$ cat src/rtl/reg_file_wr_arb.sv
// Integer register file: one unhandshaked core write port plus round-robin arbitrated unit write ports.
// Reads are combinational with no write-through; unit acks are zero-latency, and the core always wins.
module reg_file_wr_arb #(
    parameter int data_width    = 32,
    parameter int reg_sel_width = 5,
    parameter int num_units     = 2
) (
    input  logic                               clk,
    input  logic                               rst,
    input  logic [reg_sel_width-1:0]           rd_sel_a,
    output logic [data_width-1:0]              rd_data_a,
    input  logic [reg_sel_width-1:0]           rd_sel_b,
    output logic [data_width-1:0]              rd_data_b,
    input  logic                               core_wr_req,
    input  logic [reg_sel_width-1:0]           core_wr_sel,
    input  logic [data_width-1:0]              core_wr_data,
    input  logic [num_units-1:0]               rf_wr_req,
    input  logic [num_units*reg_sel_width-1:0] rf_wr_sel,
    input  logic [num_units*data_width-1:0]    rf_wr_data,
    output logic [num_units-1:0]               rf_wr_ack
);
    localparam int num_regs  = 1 << reg_sel_width;
    localparam int ptr_width = (num_units > 1) ? $clog2(num_units) : 1;
    localparam logic [ptr_width-1:0] last_unit = ptr_width'(num_units - 1);

    typedef enum logic [1:0] {ARB_IDLE, ARB_CORE, ARB_GRANT} arb_state_e;

    arb_state_e              arb_state;
    logic [ptr_width-1:0]    rr_ptr_q;
    logic [ptr_width-1:0]    rr_ptr_d;
    logic [ptr_width-1:0]    grant_idx;
    logic                    grant_vld;
    logic [data_width-1:0]   regs_q [num_regs];
    logic                    wr_en;
    logic [reg_sel_width-1:0] wr_sel;
    logic [data_width-1:0]   wr_data;

    // Lowest requesting unit at or after rr_ptr, wrapping around.
    always_comb begin
        int                   idx;
        logic [ptr_width-1:0] cand;
        grant_vld = 1'b0;
        grant_idx = '0;
        idx       = 0;
        cand      = '0;
        for (int k = 0; k < num_units; k++) begin
            idx = int'(rr_ptr_q) + k;
            if (idx >= num_units) begin
                idx = idx - num_units;
            end
            cand = ptr_width'(idx);
            if (!grant_vld && rf_wr_req[cand]) begin
                grant_vld = 1'b1;
                grant_idx = cand;
            end
        end
    end

    always_comb begin
        arb_state = ARB_IDLE;
        if (core_wr_req) begin
            arb_state = ARB_CORE;
        end else if (grant_vld) begin
            arb_state = ARB_GRANT;
        end
    end

    always_comb begin
        rr_ptr_d = rr_ptr_q;
        if (arb_state == ARB_GRANT) begin
            rr_ptr_d = (grant_idx == last_unit) ? '0 : grant_idx + ptr_width'(1);
        end
    end

    // Ack is masked by rst so an in-flight handshake is dropped the instant reset asserts.
    always_comb begin
        rf_wr_ack = '0;
        wr_en     = 1'b0;
        wr_sel    = core_wr_sel;
        wr_data   = core_wr_data;
        case (arb_state)
            ARB_CORE: begin
                wr_en = 1'b1;
            end
            ARB_GRANT: begin
                rf_wr_ack[grant_idx] = rst;
                wr_en   = 1'b1;
                wr_sel  = rf_wr_sel[int'(grant_idx)*reg_sel_width +: reg_sel_width];
                wr_data = rf_wr_data[int'(grant_idx)*data_width +: data_width];
            end
            default: begin
            end
        endcase
    end

    always_ff @(posedge clk or negedge rst) begin
        if (!rst) begin
            rr_ptr_q <= '0;
            for (int r = 0; r < num_regs; r++) begin
                regs_q[r] <= '0;
            end
        end else begin
            rr_ptr_q <= rr_ptr_d;
            if (wr_en && (wr_sel != '0)) begin
                regs_q[wr_sel] <= wr_data;
            end
        end
    end

    assign rd_data_a = (rd_sel_a == '0) ? '0 : regs_q[rd_sel_a];
    assign rd_data_b = (rd_sel_b == '0) ? '0 : regs_q[rd_sel_b];

endmodule

$ cat config.mk
export PLATFORM = ihp-sg13g2
export DESIGN_NAME = reg_file_wr_arb
export DESIGN_NICKNAME = d
export VERILOG_FILES = /design/src/rtl/reg_file_wr_arb.sv
export SDC_FILE = /design/constraint.sdc
export NUM_CORES = 2
export LEC_CHECK = 0
export CAP_MARGIN = 20
export CORE_UTILIZATION = 55
export CTS_BUF_LIST = sg13g2_buf_2
export DETAILED_ROUTE_END_ITERATION = 8
export DONT_BUFFER_PORTS = 1
export GPL_ROUTABILITY_DRIVEN = 0
export PLACE_DENSITY = 0.81
export SETUP_SLACK_MARGIN = 0.4
export SYNTH_ARGS = -nofsm -noshare
export SYNTH_HDL_FRONTEND = slang
export SYNTH_SLANG_ARGS = --single-unit
$ cat constraint.sdc
create_clock -name clk -period 2.3 [get_ports clk]
set_input_delay 0.345 -clock clk [delete_from_list [all_inputs] [get_ports clk]]
set_output_delay 0.345 -clock clk [all_outputs]
set_load 0.005 [all_outputs]
# Word-level counts from Yosys, hierarchy flattened
# Index checks and enable logic that the tools add are counted.
word_totals:
  reg_bits: 1025
  in_bits: 126
  output_inout_bits: 66
  word_cells: 95
classes:
  add_sub_neg: 4
  mul: 1
  order_cmp: 10
  n_eq_ne: 2
  n_shift: 2
  n_mux: 30
  bitwise: 4
  reduce_logical: 9
ops:
  columns: ["cell", "n"]
  rows:
  - ["$bwmux W1024", 1]
  - ["$bmux W32 S5", 2]
  - ["$mux W32", 8]
  - ["$demux W32 S5", 1]
  - ["$shiftx A64 B7 Y32", 1]
  - ["$ge A6 B6 Y1 const B", 3]
  - ["$not A5 Y6", 3]
  - ["$mux W1", 13]
  - ["$logic_not A5 Y1", 2]
  - ["$shiftx A10 B5 Y5", 1]
  - ["$lt A1 B2 Y1 const B", 3]
  - ["$lt A6 B1 Y1 const B", 1]
  - ["$mux W2", 3]
  - ["$mux W5", 1]
  - ["$reduce_bool A5 Y1", 1]
  - ["$logic_and A1 B1 Y1", 4]
  - ["$mul A1 B3 Y4 const B", 1]
  - ["$add A1 B1 Y2 const B", 1]
  - ["$and A2 B2 Y2", 1]
  - ["$eq A2 B1 Y1 const B", 1]
  - ["$eq A2 B2 Y1 const B", 1]
  - ["$ge A1 B2 Y1 const B", 1]
  - ["$ge A2 B2 Y1 const B", 1]
  - ["$reduce_or A2 Y1", 1]
  - ["other kinds (5)", 6]

# Longest topological paths before layout
logic_depth:
  ltp_word: 18
  depth_mapped: 12
  mapped_depth_nobuf: 6

# Worst setup path after synthesis
# Ideal clock, no wire load.
synth_timing:
  path_type: "input-to-output"
  start: "input port rd_sel_b[2]"
  end: "output port rd_data_b[14]"
  arrival_ns: 1.412
  required_time_ns: 1.955
  slack_ns: 0.543
  path_stages: 7
  n_path_buf: 3
  path_cell_list: "buf_2 buf_2 buf_2 mux4_1 mux4_1 inv_1 a21oi_1"
synth_via:
  elab_chain_cells: 5
synth_lines:
  columns: ["item", "line_no", "text"]
  rows:
  - ["from (decl)", "12", "input logic [reg_sel_width-1:0] rd_sel_b,"]
  - ["$not A5 Y6 (not written as such)", "111", "assign rd_data_b = (rd_sel_b == '0) ? '0 : regs_q[rd_sel_b];"]
  - ["$bmux W32 S5", "111", null]
  - ["$mux W32 (not written as such) (2 in series)", "111", null]
  - ["$mux W32 (*)", "111", null]
  - ["to (decl)", "13", "output logic [data_width-1:0] rd_data_b,"]
# Every way passes the cells marked *; elsewhere a longest branch is shown, timed or not. The select of a mux whose other input is x is not followed.

# Worst setup path in the final report
layout_timing:
  start: "register regs_q[525] in the netlist's numbering"
  end: "output port rd_data_b[13]"
layout_via:
  elab_chain_cells: 4
layout_lines:
  columns: ["item", "line_no", "text"]
  rows:
  - ["from (decl)", "33", "logic [data_width-1:0] regs_q [num_regs];"]
  - ["from (signal, indexed assignment)", "105", "regs_q[wr_sel] <= wr_data;"]
  - ["$bmux W32 S5", "111", null]
  - ["$mux W32 (not written as such) (2 in series)", "111", null]
  - ["$mux W32", "111", null]
# No other way between the ends. The select of a mux whose other input is x is not followed.

==> results_dict.tcl <==
set metrics [dict create \
    drv_fanout 8 \
    tightest_slew_ns 0.446 \
    drt_iter0_drc 2180 \
    die_h_um 462 \
    numCtsBuffers 314 \
    r2r_slack_ns 0.44 \
    final_antenna_net_count 0 \
    netlist_instances 3570 \
    cpMostUsedCell "buf_4" \
    r2r-start "rr_ptr_q" \
    final_cell_area_sq_um 107000 \
    layout_common_cells "mux2_1, dfrbpq_1, mux4_1, buf_2, buf_1" \
    vias 34290 \
    path_class "reg2out" \
    cts_tree "built" \
    syn_area_sq_um 100000 \
    max_freq_mhz 468 \
    min_to "regs_q[94]" \
    clk_pin_slew_ns 0.07 \
    routed-wl-metal3_um 98300 \
    synthSimpleGateAreaFrac 0.0121 \
    vdd_ir_drop_max_v 0.00910 \
    initial_core_util 0.556 \
    intPower_uw 44600 \
    wl_metal4_um 5960 \
    avgViaCountPerCell 7.98 \
    drc_errors 0 \
    portBuffers 0 \
    cts.sinks 993 \
    hold_viol 0 \
    post-route-util 0.594 \
    synth_comb_area_leader "multiplexers" \
    crit_slowest_cell "a221oi_1" \
    maxCapViolCount 0 \
    taps 0 \
    critPathMaxFanout 3 \
    arrival_ns 1.79 \
    fin_skew_ns 0.0438 \
    ys_seq_area_frac 0.484 \
    ctsLongestPathBuffers 4 \
    critPathCaptureType "output pin" \
    max_slew_margin 0.822 \
    pwr_density_cell_nw_per_um2 528 \
    mostFrequentLayoutCell "mux2_1" \
    routed_wl_um 215000 \
    worstReg2RegEnd "regs_q[576]" \
    power.leakage_uw 5.45 \
    drt-metal2-wl_um 111000 \
    cp_data_required_time_ns 1.96 \
    synth_top_flop_cell "dfrbpq_1" \
    placed_area_sq_um 99800 \
    dieArea_sq_um 214000 \
    max_stage_delay_ns 0.22 \
    routedWlPerCell_um 50.1 \
    pwr-share-comb 0.216 \
    area_growth_pct 6.87 \
    grt_pass1_vias 35947 \
    worst_r2r_path_depth 8 \
    num_io_pins 192 \
    slew_violations 0 \
    ys_ff_latch 993 \
    yosysWarnings 1 \
    cp_cell_sequence "mux4_1, mux2_1, a221oi_1, a21oi_1, buf_4, buf_4" \
    grt_pass1_wl_um 305000 \
    hpwl_um 136000 \
    synth_fp_nets 3696 \
    row_count 112 \
    drive_gt1_frac 0.166 \
    synth_cell_type_count 33 \
    p_sw_uw 12100 \
    synth-compound-area-share 0.0202 \
    hp-class "in2reg" \
    final.min_clock_period_ns 2.14 \
    violations "max-fanout violations" \
    synth_area_per_cell_sq_um 28.1 \
    setup_viol 0 \
    p_clk_frac 0.135 \
    hp-start "core_wr_sel[4]" \
    crit_path_start "regs_q[525]" \
    drtPass1Iterations 5 \
    outcome "finished, violations left" \
    fp.coreArea_sq_um 181000 \
    root_buffer "buf_2" \
    crit_family "multiplexers" \
    antenna_found_initial 1 \
    path_buf_inv 2 \
    p_sw_frac 0.214 \
    muxShareOfSynthArea 0.419 \
    finalCritPeriodShare 0.929 \
    globalRouteOverflowTotal 0 \
    path_depth 6 \
    die_width_um 462 \
    htreeDepth 6 \
    insertion_delay_ns 0.78 \
    grt_usage 0.123 \
    holdPathStages 5 \
    crit_path_start_kind "flip-flop" \
    grt_max_degree 260 \
    layout.nets 4289 \
    rsz0062_at_grt "true" \
    seqPwrFrac 0.649 \
    synth_xor_area_frac 0 \
]
layer usage:
layer	share of wire	up-vias	global-route usage
Metal5	0.0023	-	0.000963
Metal4	0.028	18	0.00195
Metal3	0.46	843	0.205
Metal2	0.51	17119	0.293
Metal1	-	16310	-
cell usage after synthesis (10+ instances only):
cell      number  area, sq um
a21oi_1       40          363
a221oi_1      30          435
a22oi_1       73          792
buf_1        114          827
buf_16        23         1040
buf_2        210         1910
buf_4         35          508
buf_8         77         1820
dfrbpq_1     993        48600
inv_1         61          332
mux2_1      1193        21600
mux4_1       538        20500
nand2_1       48          348
nand2b_1      10         90.7
nor2_1        19          138
nor2b_1       15          136
o21ai_1       41          372
power groups by stage:
stage	logic [uW]	clock network, uW	registers [uW]
3_5_place_dp	11800	0	37000
3_3_place_gp	11500	0	36800
4_1_cts	12100	7440	36700
5_1_grt	13200	8280	37400
2_1_floorplan	9850	0	35800
6_report	12200	7670	36800
registers in the layout, indices dropped and copies added (netlist names):
name and count:
rr_ptr_q 1, regs_q 992
worst reg2reg max path: stages, from the launching register on:
cell and delay [ns]:
dfrbpq_2 0.20, nand2b_2 0.15, nand2_2 0.08, buf_2 0.14
buf_8 0.13, mux2_1 0.17, mux2_1 0.25, dlygate4sd3_1 0.50
mux2_1 0.13
through the flow:
stage | std cells | setup slack, ns | TNS, ns | power [uW] | hold WS, ns
finish | 4298 | 0.164 | 0 | 56700 | 0.156
CTS | 4176 | -0.273 | -9.95 | 56200 | 0.00350
detailed placement | 3670 | -0.430 | -16.00 | 48800 | 0.320
floorplan | 3570 | 0.543 | 0 | 45600 | 0.297
global placement | 3670 | -0.299 | -9.82 | 48300 | 0.318
global route | 4293 | -0.254 | -5.43 | 58800 | 0.00207
area by class of cell:
cell class / instances / area (sq um)
multi-input cells: 2056 / 45700
clock inverters: 109 / 619
inverters: 62 / 343
clock buffers: 337 / 3060
repair buffers: 736 / 8980
fillers: 8145 / 73300
flip-flops and latches: 993 / 48700
diodes: 5 / 27.2
worst max path at each step:
stage | slack, ns | endpoint
global placement | -0.30 | rd_data_a[10]
global route | -0.25 | rd_data_b[1]
detailed placement | -0.43 | rd_data_a[21]
CTS | -0.27 | rd_data_a[10]
finish | 0.16 | rd_data_b[13]
floorplan | 0.54 | rd_data_b[14]
what timing repair did:
| item | in CTS | in global routing |
|---|---|---|
| cloned | 0 | 4 |
| hold buffers | 39 | 66 |
| endpoints found under the setup margin | 753 | 713 |
| endpoints found under the hold margin | 174 | 204 |
| gates resized for setup | 106 | 129 |
| setup buffers | 21 | 31 |
| pin swaps | 61 | 48 |
kinds of logic after synthesis:
kind of cell,count (synthesis)
compound gates,189
simple gates,136
mux,1731
flops,993
buf+inv,521
Power figures use the tool's default switching activity.
